--- config.mk ---
export PLATFORM = ihp-sg13g2
export DESIGN_NAME = vga_write_arbiter
export DESIGN_NICKNAME = d
export VERILOG_FILES = /design/src/rtl/vga_pkg.sv /design/src/rtl/vga_arb_pick.sv /design/src/rtl/vga_write_arbiter.sv
export SDC_FILE = /design/constraint.sdc
export NUM_CORES = 1
export LEC_CHECK = 0
export BUFFER_PORTS_ARGS = -buffer_cell sg13g2_buf_2
export CORE_MARGIN = 22
export CORE_UTILIZATION = 48
export CTS_BUF_LIST = sg13g2_buf_8 sg13g2_buf_16
export DETAILED_ROUTE_END_ITERATION = 10
export PLACE_DENSITY = 0.93
export SLEW_MARGIN = 15
export SYNTH_ARGS = -nofsm -noshare
export SYNTH_HDL_FRONTEND = slang
export SYNTH_HIERARCHICAL = 1
export SYNTH_SLANG_ARGS = --single-unit
--- constraint.sdc ---
create_clock -name CLOCK_50 -period 4.95 [get_ports CLOCK_50]
set_clock_uncertainty 0.1 [all_clocks]
set_input_delay 0.2475 -clock CLOCK_50 [delete_from_list [all_inputs] [get_ports CLOCK_50]]
set_output_delay 0.2475 -clock CLOCK_50 [all_outputs]
set_load 0.01 [all_outputs]
--- src/rtl/vga_pkg.sv ---
// ----------------------------------------------------------------------------
// vga_pkg
// Shared definitions for the VGA write arbiter: default screen bounds, pixel
// field widths, requester index constants, FSM state encoding, the pixel
// record carried through the arbiter, and one-hot/index helpers.
// ----------------------------------------------------------------------------
package vga_pkg;

    localparam int unsigned SCREEN_W_DEF = 320;
    localparam int unsigned SCREEN_H_DEF = 240;

    localparam int X_W     = 9;
    localparam int Y_W     = 8;
    localparam int COLOR_W = 9;   // RGB 3:3:3
    localparam int N_REQ   = 3;

    // Requester indices; OWNER_NONE marks "no burst owner".
    localparam logic [1:0] REQ_CLEAR  = 2'd0;
    localparam logic [1:0] REQ_BRUSH  = 2'd1;
    localparam logic [1:0] REQ_CURSOR = 2'd2;
    localparam logic [1:0] OWNER_NONE = 2'd3;

    // FSM state encoding.
    localparam logic ST_IDLE   = 1'b0;
    localparam logic ST_LOCKED = 1'b1;

    typedef struct packed {
        logic [X_W-1:0]     x;
        logic [Y_W-1:0]     y;
        logic [COLOR_W-1:0] color;
    } pixel_t;

    // Requester index to one-hot; OWNER_NONE maps to all zeros.
    function automatic logic [N_REQ-1:0] idx_to_onehot(input logic [1:0] idx);
        logic [N_REQ-1:0] oh;
        oh = '0;
        case (idx)
            REQ_CLEAR:  oh = 3'b001;
            REQ_BRUSH:  oh = 3'b010;
            REQ_CURSOR: oh = 3'b100;
            default:    oh = '0;
        endcase
        return oh;
    endfunction

    // One-hot (or zero) to requester index; zero maps to OWNER_NONE.
    function automatic logic [1:0] onehot_to_idx(input logic [N_REQ-1:0] oh);
        logic [1:0] idx;
        idx = OWNER_NONE;
        if (oh[0])      idx = REQ_CLEAR;
        else if (oh[1]) idx = REQ_BRUSH;
        else if (oh[2]) idx = REQ_CURSOR;
        return idx;
    endfunction

endpackage

--- src/rtl/vga_arb_pick.sv ---
// ----------------------------------------------------------------------------
// vga_arb_pick
// Combinational 3-way pick: searches valid_i starting at start_i and wrapping
// modulo 3, returning a one-hot grant of the first valid requester found.
// A start index of 3 is treated as 0.
//
// Ports
//   valid_i  in  3  per-requester valid
//   start_i  in  2  index where the search begins
//   grant_o  out 3  one-hot grant (zero when nothing is valid)
// ----------------------------------------------------------------------------
module vga_arb_pick
    import vga_pkg::*;
(
    input  logic [N_REQ-1:0] valid_i,
    input  logic [1:0]       start_i,
    output logic [N_REQ-1:0] grant_o
);

    // NOTE: every output gets a default before the branches, so no path
    // leaves it unassigned and no latch is inferred.
    always_comb begin
        grant_o = '0;
        case (start_i)
            REQ_BRUSH: begin
                if (valid_i[1])      grant_o = 3'b010;
                else if (valid_i[2]) grant_o = 3'b100;
                else if (valid_i[0]) grant_o = 3'b001;
            end
            REQ_CURSOR: begin
                if (valid_i[2])      grant_o = 3'b100;
                else if (valid_i[0]) grant_o = 3'b001;
                else if (valid_i[1]) grant_o = 3'b010;
            end
            default: begin
                if (valid_i[0])      grant_o = 3'b001;
                else if (valid_i[1]) grant_o = 3'b010;
                else if (valid_i[2]) grant_o = 3'b100;
            end
        endcase
    end

endmodule

--- src/rtl/vga_write_arbiter.sv ---
// ----------------------------------------------------------------------------
// vga_write_arbiter
// Arbitrates three pixel requesters (clear engine, brush, cursor renderer)
// onto one VGA adapter write port. A burst that does not end on its first
// beat locks the port to its owner until a beat with req_last is accepted.
// Accepted in-range beats are written one cycle later; out-of-range beats
// complete the handshake but are dropped.
//
// Configuration
//   VGA_ARB_ROUND_ROBIN_EN  defined: round-robin IDLE arbitration
//                           undefined: fixed priority 0 > 1 > 2
//
// Ports
//   CLOCK_50   in  1   clock, rising edge
//   reset      in  1   asynchronous active-high reset
//   req_valid  in  3   per-requester pixel valid
//   req_last   in  3   per-requester end-of-burst marker
//   req_x      in  27  packed 3x9 pixel x
//   req_y      in  24  packed 3x8 pixel y
//   req_color  in  27  packed 3x9 colour
//   req_ready  out 3   per-requester accept (at most one high)
//   vga_x      out 9   registered pixel x
//   vga_y      out 8   registered pixel y
//   vga_color  out 9   registered colour
//   vga_write  out 1   registered write strobe
//   owner      out 2   current burst owner, 3 = none
//   busy       out 1   high while a burst is locked
// ----------------------------------------------------------------------------
module vga_write_arbiter
    import vga_pkg::*;
#(
    parameter int unsigned SCREEN_W = SCREEN_W_DEF,
    parameter int unsigned SCREEN_H = SCREEN_H_DEF
) (
    input  logic                   CLOCK_50,
    input  logic                   reset,
    input  logic [N_REQ-1:0]       req_valid,
    input  logic [N_REQ-1:0]       req_last,
    input  logic [N_REQ*X_W-1:0]   req_x,
    input  logic [N_REQ*Y_W-1:0]   req_y,
    input  logic [N_REQ*COLOR_W-1:0] req_color,
    output logic [N_REQ-1:0]       req_ready,
    output logic [X_W-1:0]         vga_x,
    output logic [Y_W-1:0]         vga_y,
    output logic [COLOR_W-1:0]     vga_color,
    output logic                   vga_write,
    output logic [1:0]             owner,
    output logic                   busy
);

    logic             state_q, state_d;
    logic [1:0]       owner_q, owner_d;
    pixel_t           pix_q, pix_d;
    logic             write_q, write_d;

    logic [N_REQ-1:0] pick_grant;
    logic [1:0]       pick_start;
    logic [N_REQ-1:0] fire;
    logic             xfer;
    logic [1:0]       sel_idx;
    pixel_t           beat;
    logic             beat_last;
    logic             in_range;

    // ------------------------------------------------------------------
    // Search start for the IDLE pick.
    // ------------------------------------------------------------------
`ifdef VGA_ARB_ROUND_ROBIN_EN
    logic [1:0] rr_ptr_q, rr_ptr_d;

    // Start one past the last IDLE grant, wrapping 2 -> 0.
    always_comb begin
        pick_start = (rr_ptr_q == REQ_CURSOR) ? REQ_CLEAR : rr_ptr_q + 2'd1;
    end

    // Pointer follows every IDLE grant; grants inside a locked burst do not
    // move it.
    always_comb begin
        rr_ptr_d = rr_ptr_q;
        if (state_q == ST_IDLE && xfer) begin
            rr_ptr_d = sel_idx;
        end
    end

    always_ff @(posedge CLOCK_50 or posedge reset) begin
        if (reset) begin
            rr_ptr_q <= REQ_CURSOR;
        end else begin
            rr_ptr_q <= rr_ptr_d;
        end
    end
`else
    assign pick_start = REQ_CLEAR;
`endif

    vga_arb_pick u_pick (
        .valid_i (req_valid),
        .start_i (pick_start),
        .grant_o (pick_grant)
    );

    // ------------------------------------------------------------------
    // Handshake: in LOCKED only the owner may be accepted, even if it is
    // currently idle and others are waiting.
    // ------------------------------------------------------------------
    always_comb begin
        if (state_q == ST_LOCKED) begin
            req_ready = idx_to_onehot(owner_q) & req_valid;
        end else begin
            req_ready = pick_grant;
        end
    end

    assign fire    = req_valid & req_ready;
    assign xfer    = |fire;
    assign sel_idx = onehot_to_idx(fire);

    // Select the accepted beat; fire is one-hot or zero.
    always_comb begin
        beat      = '0;
        beat_last = 1'b0;
        for (int i = 0; i < N_REQ; i++) begin
            if (fire[i]) begin
                beat.x     = req_x[X_W*i +: X_W];
                beat.y     = req_y[Y_W*i +: Y_W];
                beat.color = req_color[COLOR_W*i +: COLOR_W];
                beat_last  = req_last[i];
            end
        end
    end

    assign in_range = (32'(beat.x) < SCREEN_W) && (32'(beat.y) < SCREEN_H);

    // ------------------------------------------------------------------
    // Burst lock FSM. A single-beat burst in IDLE never locks.
    // ------------------------------------------------------------------
    always_comb begin
        state_d = state_q;
        owner_d = owner_q;
        if (xfer) begin
            if (state_q == ST_IDLE) begin
                if (!beat_last) begin
                    state_d = ST_LOCKED;
                    owner_d = sel_idx;
                end
            end else if (beat_last) begin
                state_d = ST_IDLE;
                owner_d = OWNER_NONE;
            end
        end
    end

    // Out-of-range beats are consumed without touching the pixel register.
    assign write_d = xfer && in_range;
    assign pix_d   = write_d ? beat : pix_q;

    // NOTE: sequential state uses non-blocking assignments so every register
    // samples the pre-edge values, independent of statement order.
    always_ff @(posedge CLOCK_50 or posedge reset) begin
        if (reset) begin
            state_q <= ST_IDLE;
            owner_q <= OWNER_NONE;
            pix_q   <= '0;
            write_q <= 1'b0;
        end else begin
            state_q <= state_d;
            owner_q <= owner_d;
            pix_q   <= pix_d;
            write_q <= write_d;
        end
    end

    assign vga_x     = pix_q.x;
    assign vga_y     = pix_q.y;
    assign vga_color = pix_q.color;
    assign vga_write = write_q;
    assign owner     = owner_q;
    assign busy      = (state_q == ST_LOCKED);

endmodule

# Word-level counts from Yosys, hierarchy flattened
# Cells that the tools add are included.
# word_totals
register_bits	30
out_inout_bits	33
inputBits	86
word_cells	38
# op_classes
order_cmp	2
n_eq_ne	4
n_bitwise	2
mux	19
reduce_logical	5
# op_table
operator	n
$mux W26	3
$mux W3	5
$mux W2	5
$lt A9 B9 Y1 const B	1
$pmux W3 S3	1
$lt A8 B8 Y1 const B	1
$and A3 B3 Y3	2
$mux W1	5
$reduce_and A3 Y1	1
$reduce_or A3 Y1	1
$eq A2 B1 Y1 const B	1
$eq A2 B2 Y1 const B	1
$logic_and A1 B1 Y1	2
$logic_not A2 Y1	1
$ne A2 B1 Y1 const B	1
$ne A2 B2 Y1 const B	1

# Depth between registers and ports, before layout
# Gate-level depths: netlist (run 1).
# depth
ltp_word	12
mapped_depth	14
depth_no_buf	10

# Hierarchy
# Netlist (run 1), hierarchy kept.
# by_module_without_submodules
module	cells_each	instances	seq_area_each_um2	area_per_inst_um2
vga_write_arbiter	226	1	1469.7	3469.8
vga_arb_pick	13	1	0.0	110.7

# Worst setup path after synthesis (run 1)
# Ideal clock, no wire load.
# synth_path
path_kind	input to register
start	input req_valid[0]
end	register pix_q, in the netlist vga_color[7]
path_buffers	3
setup_slack_ns	3.124
required_time_ns	4.728
arrival_time_ns	1.604
path_stages	12
path_cell_list	or2_1 -> a221oi_1 -> nand2b_1 -> a21oi_2 -> buf_2 -> a21oi_1 -> a22oi_1 -> nand4_1 -> nand3_1 -> buf_4 -> buf_16 -> mux2_1
# synth_lines
element	line_no	text
from (decl)	vga_write_arbiter.sv:37	input logic [N_REQ-1:0] req_valid,
$mux W3 (*)	vga_arb_pick.sv:36	if (valid_i[0]) grant_o = 3'b001;
named net pick_grant[1]	vga_write_arbiter.sv:56	logic [N_REQ-1:0] pick_grant;
$mux W3 (*)	vga_write_arbiter.sv:107	if (state_q == ST_LOCKED) begin
$and A3 B3 Y3 (*)	vga_write_arbiter.sv:114	assign fire = req_valid & req_ready;
$mux W26 (2 in series)	vga_write_arbiter.sv:123	if (fire[i]) begin
$lt A9 B9 Y1 or $lt A8 B8 Y1 (tied branches)	vga_write_arbiter.sv:132	assign in_range = (32'(beat.x) < SCREEN_W) && (32'(beat.y) < SCREEN_H);
$logic_and A1 B1 Y1	vga_write_arbiter.sv:132	
$logic_and A1 B1 Y1	vga_write_arbiter.sv:154	assign write_d = xfer && in_range;
to (signal assigned)	vga_write_arbiter.sv:168	pix_q <= pix_d;
to (decl)	vga_write_arbiter.sv:53	pixel_t pix_q, pix_d;
# The timed path passes the listed nets; every way through them passes the cells marked *.
# A chain may end at the register's enable or synchronous reset.

# Worst setup path after layout (run 1)
# layout_path
start	register state_q, in the netlist busy
end	register pix_q, in the netlist vga_x[1]
# layout_via
elab_chain_cells	8
# layout_rtl
element	line_no	text
from (decl)	vga_write_arbiter.sv:51	logic state_q, state_d;
from (signal assigned)	vga_write_arbiter.sv:166	state_q <= state_d;
$mux W3 (*)	vga_write_arbiter.sv:107	
$and A3 B3 Y3 (*)	vga_write_arbiter.sv:114	
$mux W26 (3 in series)	vga_write_arbiter.sv:123	
$lt A9 B9 Y1 or $lt A8 B8 Y1 (tied branches)	vga_write_arbiter.sv:132	
$logic_and A1 B1 Y1	vga_write_arbiter.sv:132	
$logic_and A1 B1 Y1	vga_write_arbiter.sv:154	
# Mark *: on every way between the ends. The rest lies on a longest branch, timed or not.

==> flow_summary.yaml, run 1 <==
global_routing:
  gr-total-overflow: 0
  gr-usage-all-layers_pct: 7.585
  antenna_found_initial: 0
  first_global_vias: 2068
  grt_max_degree: 9
  grt_first_pass_wirelength_um: 14270
layout:
  most-common-layout-cells: "buf_2 (118), a22oi_1 (31), inv_1 (30), dfrbpq_1 (30), o21ai_1 (28)"
  syn_to_final_growth_pct: 36.02
  n_antenna_cell: 0
  final_core_util_pct: 68.18
  nNetsFinal: 466
  final_common_cell: "buf_2"
  drive_gt1_share_pct: 34.21
pwr:
  pwr-share-clk_pct: 17.0
  p_leak_uw: 0.1745
  powerDensity_mw_per_mm2: 241.5
  net-switching-power_uw: 350.6
  power_frac_comb_pct: 41.8
  switching_share_pct: 29.80
  ir_drop_v: 0.001407
  seqPwrFrac_pct: 41.3
  p_int_uw: 825.6
drt:
  dr_wl_metal3_um: 3736
  drc: 0
  ant_nets: 0
  maxUsedRoutingLayer: "Metal4"
  routed_wl_um: 9391
  dr_wl_metal4_um: 265
  via_per_inst: 5.495
  drtPass1Iterations: 4
  drt_iter0_drc: 104
  vias: 2088
  wl_metal2_um: 5389
  wl_per_cell_um: 24.71
sta:
  fin_crit_sh_pct: 53.69
  slew-limit-headroom_pct: 82.45
  max_freq_mhz: 376.3
  setup_viol: 0
  hold_viol_final: 0
  worstMarginPinSlew_ps: 440.0
  fin_crit_ps: 2658
  tns_ps: 0
  rsz0062_at_grt: "false"
  drv_fanout: 0
  slew_viol_final: 0
critical_path:
  crit_path_start_kind: "register"
  cp.required_ps: 4900
  path_common_cell: "buf_1"
  worstSetupPathType: "reg2reg"
  r2r_slack_ps: 2290
  crit_path_top_delay_cell: "buf_1"
  arrival_ps: 2600
  worst_path_largest_cell_delay_ps: 260
  path_cells: "buf_1, nand3b_1, a21oi_2, buf_1, buf_1, a21oi_1, a22oi_1, nand4_1, nand3_1, buf_1, buf_1, mux2_1"
  endpoint_kind: "register"
  path_max_fanout: 8
floorplan:
  ios: 119
  die_area_sq_mm: 0.01700
  rows: 22
  die_h_um: 130.4
  start_util_pct: 50.13
  core_sq_mm: 0.007145
  fp.dieW_um: 130.4
  taps: 0
yosys:
  synth_cells: 239
  synthFlopType: "dfrbpq_1"
  ys_warn_count: 4
  post_synth.cell_area_avg_sq_um: 14.99
  seq_area_frac_synth_pct: 41.05
  ys_seq_elements: 30
  synth_area_sq_mm: 0.003582
  yosysUniqueCellTypes: 27
clock_network:
  numCtsBuffers: 9
  cts-root-buf: "buf_8"
  clkTransAtPathRegs_ps: 20
  ctsResizeCount: 0
  cts_tree: "done"
  clk_latency_ps: 160
  cts_max_level: 3
  cts_sinks: 30
  cts_hold_buf: 0
  cts_setup_buffers: 0
  clk_path_buf_depth: 2
placed_design:
  gp_congestion: 0.5934
  io_buffer_count: 118
  dp.final_hpwl_um: 8198
outcome:
  status: "complete, no violations"
min_path:
  hold_class: "reg2reg"
job:
  maxCapViolCount: 0
==> final timing paths <==
| path | start | to | depth (start not counted) |
|---|---|---|---|
| max in group asynchronous | reset | vga_write | 4 |
| min in group asynchronous | reset | vga_x[7] | 2 |
| setup / recovery | busy | vga_x[1] | 12 |
| hold reg to reg | vga_x[8] | vga_x[8] | 2 |
| hold / removal | vga_x[8] | vga_x[8] | 2 |
| setup reg to reg | busy | vga_x[1] | 12 |
==> logic make-up after synthesis <==
kind of cell / after synthesis / synth area share, %
AOI/OAI and AO/OA: 77 / 22.01
and+or+nand+nor: 64 / 15.15
buffers and inverters: 44 / 10.03
DFF: 30 / 41.05
muxes: 22 / 11.15
xor gates and xnor gates: 1 / 0.4054
other: 1 / 0.2027
==> layout make-up <==
type | count | area, sq um
Clock buffer | 9 | 212.3
Clock inverter | 2 | 10.89
Fill cell | 370 | 2273
Inverter | 28 | 152.4
Multi-Input combinational cell | 164 | 1745
Sequential cell | 30 | 1470
Tie cell | 6 | 43.55
Timing Repair Buffer | 141 | 1237
==> power by group through the flow <==
| stage | combinational, uW | sequential, uW | clock, uW |
|---|---|---|---|
| after detailed placement | 492 | 489 | 0 |
| final | 492 | 485 | 199 |
| after global placement | 476 | 486 | 0 |
| after global routing | 541 | 492 | 213 |
| after floorplan | 365 | 500 | 0 |
| after CTS | 493 | 486 | 203 |
==> per-layer routing <==
layer   vias to the layer above  global-route usage [%]
Metal1                     1146                       -
Metal2                      894                   20.89
Metal3                       48                   10.75
Metal4                        0                       0
Metal5                        -                       0
==> flip-flops by register name (all words and copies together) (netlist names) <==
| name | cells |
|---|---|
| vga_color | 9 |
| vga_x | 9 |
| vga_y | 8 |
| owner | 2 |
| busy | 1 |
| vga_write | 1 |
==> synthesized netlist by cell type, types with 4 or more instances <==
cell type | count | area share (%)
a22oi_1 | 31 | 9.4
dfrbpq_1 | 30 | 41
inv_1 | 28 | 4.3
o21ai_1 | 28 | 7.1
nand2_1 | 25 | 5.1
mux2_1 | 22 | 11
nand3_1 | 17 | 4.3
a21oi_1 | 11 | 2.8
buf_1 | 9 | 1.8
nor2_1 | 7 | 1.4
buf_2 | 4 | 1.0
==> stage by stage <==
| step | instances | setup WS (ps) | area [sq um] | hold WS, ps | power (uW) |
|---|---|---|---|---|---|
| finish | 380 | 2292 | 4872 | 185.5 | 1176 |
| CTS | 380 | 2308 | 4872 | 185.0 | 1183 |
| global placement | 369 | 2304 | 4648 | 174.9 | 962.5 |
| global route | 380 | 2033 | 4872 | 199.6 | 1246 |
| detailed placement | 369 | 2196 | 4648 | 178.7 | 980.2 |
| floorplan | 244 | 3124 | 3618 | 188.0 | 865.3 |
==> worst max-delay path: cells and delay by family, from the launching register on <==
kind	cells	cell delay, ps
buffers and inverters	5	990
AND/OR/NAND/NOR	3	610
AO/OA/AOI/OAI	3	430
multiplexers	1	210
flip-flops	1	180
Note: power is estimated with default switching activity, not from simulation.
==> run 2, diff against run 1 <==
--- a/config.mk
+++ b/config.mk
@@ -7,10 +7,10 @@
 export LEC_CHECK = 0
 export BUFFER_PORTS_ARGS = -buffer_cell sg13g2_buf_2
 export CORE_MARGIN = 22
-export CORE_UTILIZATION = 48
+export CORE_UTILIZATION = 43
 export CTS_BUF_LIST = sg13g2_buf_8 sg13g2_buf_16
 export DETAILED_ROUTE_END_ITERATION = 10
-export PLACE_DENSITY = 0.93
+export PLACE_DENSITY = 0.89
 export SLEW_MARGIN = 15
 export SYNTH_ARGS = -nofsm -noshare
 export SYNTH_HDL_FRONTEND = slang
==> constraint.sdc (replaced) <==
create_clock -name CLOCK_50 -period 2.3 [get_ports CLOCK_50]
set_clock_uncertainty 0.1 [all_clocks]
set_input_delay 0.115 -clock CLOCK_50 [delete_from_list [all_inputs] [get_ports CLOCK_50]]
set_output_delay 0.115 -clock CLOCK_50 [all_outputs]
set_load 0.01 [all_outputs]
==> flow_summary.yaml, run 2 (synthesized netlist as in run 1, its figures left out) <==
sta:
  slew_viol_final: 0
  worstMarginPinSlew_ps: 388.7
  setup_viol: 0
  drv_fanout: 0
  hold_viol_final: 0
  tns_ps: 0
  slew-limit-headroom_pct: 84.50
  max_freq_mhz: 472.2
  fin_crit_ps: 2118
  fin_crit_sh_pct: 92.07
  rsz0062_at_grt: "false"
drt:
  drtPass1Iterations: 4
  ant_nets: 0
  drc: 0
  dr_wl_metal3_um: 4198
  dr_wl_metal4_um: 239
  wl_per_cell_um: 26.43
  vias: 2152
  via_per_inst: 5.634
  wl_metal2_um: 5661
  drt_iter0_drc: 186
  routed_wl_um: 10100
critical_path:
  cp_top_family: "simple AND/OR/NAND/NOR gates"
  arrival_ps: 2060
  cp.required_ps: 2250
  worst_path_largest_cell_delay_ps: 250
  crit_buf_inv: 2
  crit_path_top_delay_cell: "buf_1"
  reg2reg_from: "owner[0]"
  path_cells: "nand3b_1, a21o_1, buf_1, nand3_1, a22oi_1, nand4_1, nand3_1, buf_1, mux2_1"
  r2r_slack_ps: 180
  path_max_fanout: 8
  endpoint_kind: "register"
  worstSetupPathType: "reg2reg"
  startpoint: "owner[0]"
  crit_path_start_kind: "register"
floorplan:
  core_sq_mm: 0.007887
  rows: 23
  die_h_um: 135.3
  die_area_sq_mm: 0.01830
  start_util_pct: 45.41
  fp.dieW_um: 135.3
  taps: 0
  ios: 119
pwr:
  seqPwrFrac_pct: 41.3
  p_int_uw: 1779
  ir_drop_v: 0.009148
  finalPower_uw: 2545
  p_leak_uw: 0.2194
  switching_share_pct: 30.09
  powerDensity_mw_per_mm2: 520.9
  power_frac_comb_pct: 41.6
  net-switching-power_uw: 766.0
  pwr-share-clk_pct: 17.0
clock_network:
  clk_path_buf_depth: 2
  clk_latency_ps: 170
  cts-root-buf: "buf_8"
  ctsResizeCount: 0
  clkTransAtPathRegs_ps: 30
  cts_sinks: 30
  cts_max_level: 3
  cts_tree: "done"
  numCtsBuffers: 9
  cts_hold_buf: 0
  cts_setup_buffers: 0
global_routing:
  antenna_found_initial: 0
  grt_first_pass_wirelength_um: 14640
  first_global_vias: 2156
  grt_max_degree: 9
  gr-total-overflow: 0
  gr-usage-all-layers_pct: 7.536
layout:
  nNetsFinal: 468
  fin_cells: 382
  n_antenna_cell: 0
  final_common_cell: "buf_2"
  most-common-layout-cells: "buf_2 (118), a22oi_1 (31), inv_1 (30), dfrbpq_1 (30), o21ai_1 (28)"
  drive_gt1_share_pct: 34.03
  syn_to_final_growth_pct: 36.42
  final_core_util_pct: 61.95
  fillers: 424
min_path:
  hold_class: "in2reg"
  min_from: "req_x[20]"
outcome:
  status: "complete, no violations"
placed_design:
  io_buffer_count: 118
  dp.final_hpwl_um: 8680
  gp_congestion: 0.6100
  placed_cells: 371
job:
  maxCapViolCount: 0
==> run 2: worst min-delay path: stages <==
cell and delay (ps):
buf_2 60, nand2_1 30, o21ai_1 40, mux2_1 110
==> run 2: per-layer routing <==
metal / track usage (%) / vias up / share of wire (%)
Metal1: - / 1151 / -
Metal2: 19.99 / 953 / 56
Metal3: 11.10 / 48 / 42
Metal4: 0.2102 / 0 / 2.4
Metal5: 0 / - / 0
==> run 2: cell type report <==
cell class / count / area [sq um] / share of cell area, %
inverters: 28 / 152.4 / 3.119
tie cells: 6 / 43.55 / 0.8912
clock inverters: 2 / 10.89 / 0.2228
flip-flops and latches: 30 / 1470 / 30.08
repair buffers: 143 / 1252 / 25.62
multi-input cells: 164 / 1745 / 35.72
clock buffers: 9 / 212.3 / 4.345
==> run 2: power groups by stage <==
stage,logic (uW),clock network [uW],registers (uW)
2_1_floorplan,785,0,1080
6_report,1060,433,1050
5_1_grt,1170,458,1070
3_5_place_dp,1070,0,1060
3_3_place_gp,1030,0,1050
4_1_cts,1070,440,1050
==> run 2: stage by stage <==
stage	setup WS, ps	cell area [sq um]	hold slack, ps
6_report	182.4	4886	125.6
5_1_grt	33.33	4886	123.3
4_1_cts	206.5	4886	115.2
3_3_place_gp	279.3	4663	178.7
2_1_floorplan	606.6	3618	182.3
3_5_place_dp	176.3	4663	178.4
==> run 2: worst paths after layout <==
path	end	cells after the start
setup / recovery	vga_x[0]	9
hold / removal	vga_x[2]	4
setup reg to reg	vga_x[0]	9
hold reg to reg	vga_y[5]	2
max in group asynchronous	vga_y[7]	4
min in group asynchronous	vga_x[1]	2
==> run 3, diff against run 2 <==
==> constraint.sdc (replaced) <==
create_clock -name CLOCK_50 -period 1.9 [get_ports CLOCK_50]
set_clock_uncertainty 0.1 [all_clocks]
set_input_delay 0.095 -clock CLOCK_50 [delete_from_list [all_inputs] [get_ports CLOCK_50]]
set_output_delay 0.095 -clock CLOCK_50 [all_outputs]
set_load 0.01 [all_outputs]
==> flow_summary.yaml, run 3 (synthesized netlist as in run 1, its figures left out) <==
global_routing:
  gr-usage-all-layers_pct: 7.479
  first_global_vias: 2199
  antenna_found_initial: 0
  gr-total-overflow: 0
  grt_max_degree: 9
  grt_first_pass_wirelength_um: 14640
sta:
  timing.hold.ws_ps: 57.16
  slew_viol_final: 0
  rsz0062_at_grt: "false"
  max_freq_mhz: 577.5
  fin_crit_sh_pct: 91.14
  tns_ps: 0
  worstMarginPinSlew_ps: 419.9
  fin_crit_ps: 1732
  setup_viol: 0
  drv_fanout: 0
  slew-limit-headroom_pct: 83.26
  hold_viol_final: 0
floorplan:
  ios: 119
  start_util_pct: 45.41
  die_area_sq_mm: 0.01830
  die_h_um: 135.3
  core_sq_mm: 0.007887
  fp.dieW_um: 135.3
  taps: 0
  rows: 23
pwr:
  ir_drop_v: 0.005958
  powerDensity_mw_per_mm2: 625.6
  finalPower_uw: 3138
  p_leak_uw: 0.2146
drt:
  wl_metal2_um: 5188
  drc: 0
  wl_per_cell_um: 24.70
  drt_iter0_drc: 187
  routed_wl_um: 9757
  via_per_inst: 5.405
  drtPass1Iterations: 4
  dr_wl_metal4_um: 367
  dr_wl_metal3_um: 4201
  vias: 2135
  ant_nets: 0
min_path:
  hold_class: "in2async"
critical_path:
  cp.required_ps: 1850
  endpoint_kind: "register"
  r2r-end: "vga_x[1]"
  reg2reg_from: "busy"
  r2r_slack_ps: 170
  worst_path_largest_cell_delay_ps: 240
  path_max_fanout: 8
  arrival_ps: 1680
  worstSetupPathType: "reg2reg"
  crit_path_top_delay_cell: "dfrbpq_1"
  crit_path_start_kind: "register"
  rr_worst_depth: 9
  path_cells: "nand3b_1, a21oi_2, buf_4, a21oi_1, a22oi_1, nand4_1, nand3_1, buf_2, mux2_1"
placed_design:
  io_buffer_count: 118
  dp.final_hpwl_um: 8495
  gp_congestion: 0.6067
clock_network:
  cts_hold_buf: 0
  clk_latency_ps: 170
  cts_setup_buffers: 0
  cts_max_level: 3
  clkTransAtPathRegs_ps: 20
  clk_path_buf_depth: 2
  numCtsBuffers: 9
  cts-root-buf: "buf_8"
  cts_sinks: 30
  cts_tree: "done"
job:
  maxCapViolCount: 0
layout:
  fillers: 417
  syn_to_final_growth_pct: 40.07
  n_antenna_cell: 0
  final_common_cell: "buf_2"
  drive_gt1_share_pct: 34.43
  nNetsFinal: 481
  most-common-layout-cells: "buf_2 (121), buf_1 (32), a22oi_1 (31)"
outcome:
  status: "complete, no violations"
==> run 3: cell types whose count changed in the layout (fill, tap and decap cells not counted) <==
cell,delta
buf_1,+7
buf_2,+3
buf_4,+2
buf_8,+1
==> run 3: critical path, delay by kind of cell (launching register included) <==
kind                   cells  cell delay, ps
flip-flops                 1             240
AO/OA/AOI/OAI              3             310
AND/OR/NAND/NOR            3             440
buffers and inverters      2             310
multiplexers               1             190
==> run 3: cell type report <==
type,instances,area (sq um),area share (%)
Multi-Input combinational cell,164,1745,34.79
Sequential cell,30,1470,29.29
Timing Repair Buffer,156,1383,27.56
Clock buffer,9,212.3,4.231
Inverter,28,152.4,3.038
Tie cell,6,43.55,0.8680
Clock inverter,2,10.89,0.2170
==> run 3: stage by stage <==
stage / util [%] / cells / setup slack (ps) / instance area [sq um]
floorplan: - / 244 / 207.5 / 3618
detailed placement: 60.64 / 384 / 35.64 / 4783
finish: 63.61 / 395 / 168.3 / 5017
global placement: 60.64 / 384 / 102.2 / 4783
CTS: 63.47 / 395 / 87.99 / 5006
global route: 63.61 / 395 / 0.9032 / 5017
==> run 3: routing by layer <==
layer	vias up	share of wire [%]	global-route usage (%)
Metal1	1178	-	-
Metal2	902	53	19.34
Metal3	55	43	11.42
Metal4	0	3.8	0.1839
Metal5	-	0	0
==> run 3: repair_timing <==
action	CTS	global route
endpoints found under the hold margin	0	0
endpoints found under the setup margin	0	13
gates resized for setup	0	4
==> run 3: worst max path at each step <==
stage,from,to,cells after the start
floorplan,busy,vga_color[7],10
global placement,req_valid[0],vga_x[2],11
detailed placement,req_valid[0],vga_x[1],13
CTS,busy,vga_x[1],9
global route,busy,vga_x[1],8
finish,busy,vga_x[1],9
==> run 3: report_power, final <==
group / switching, uW / internal, uW
clock network: 177 / 349
logic: 665 / 672
registers: 87.2 / 1190
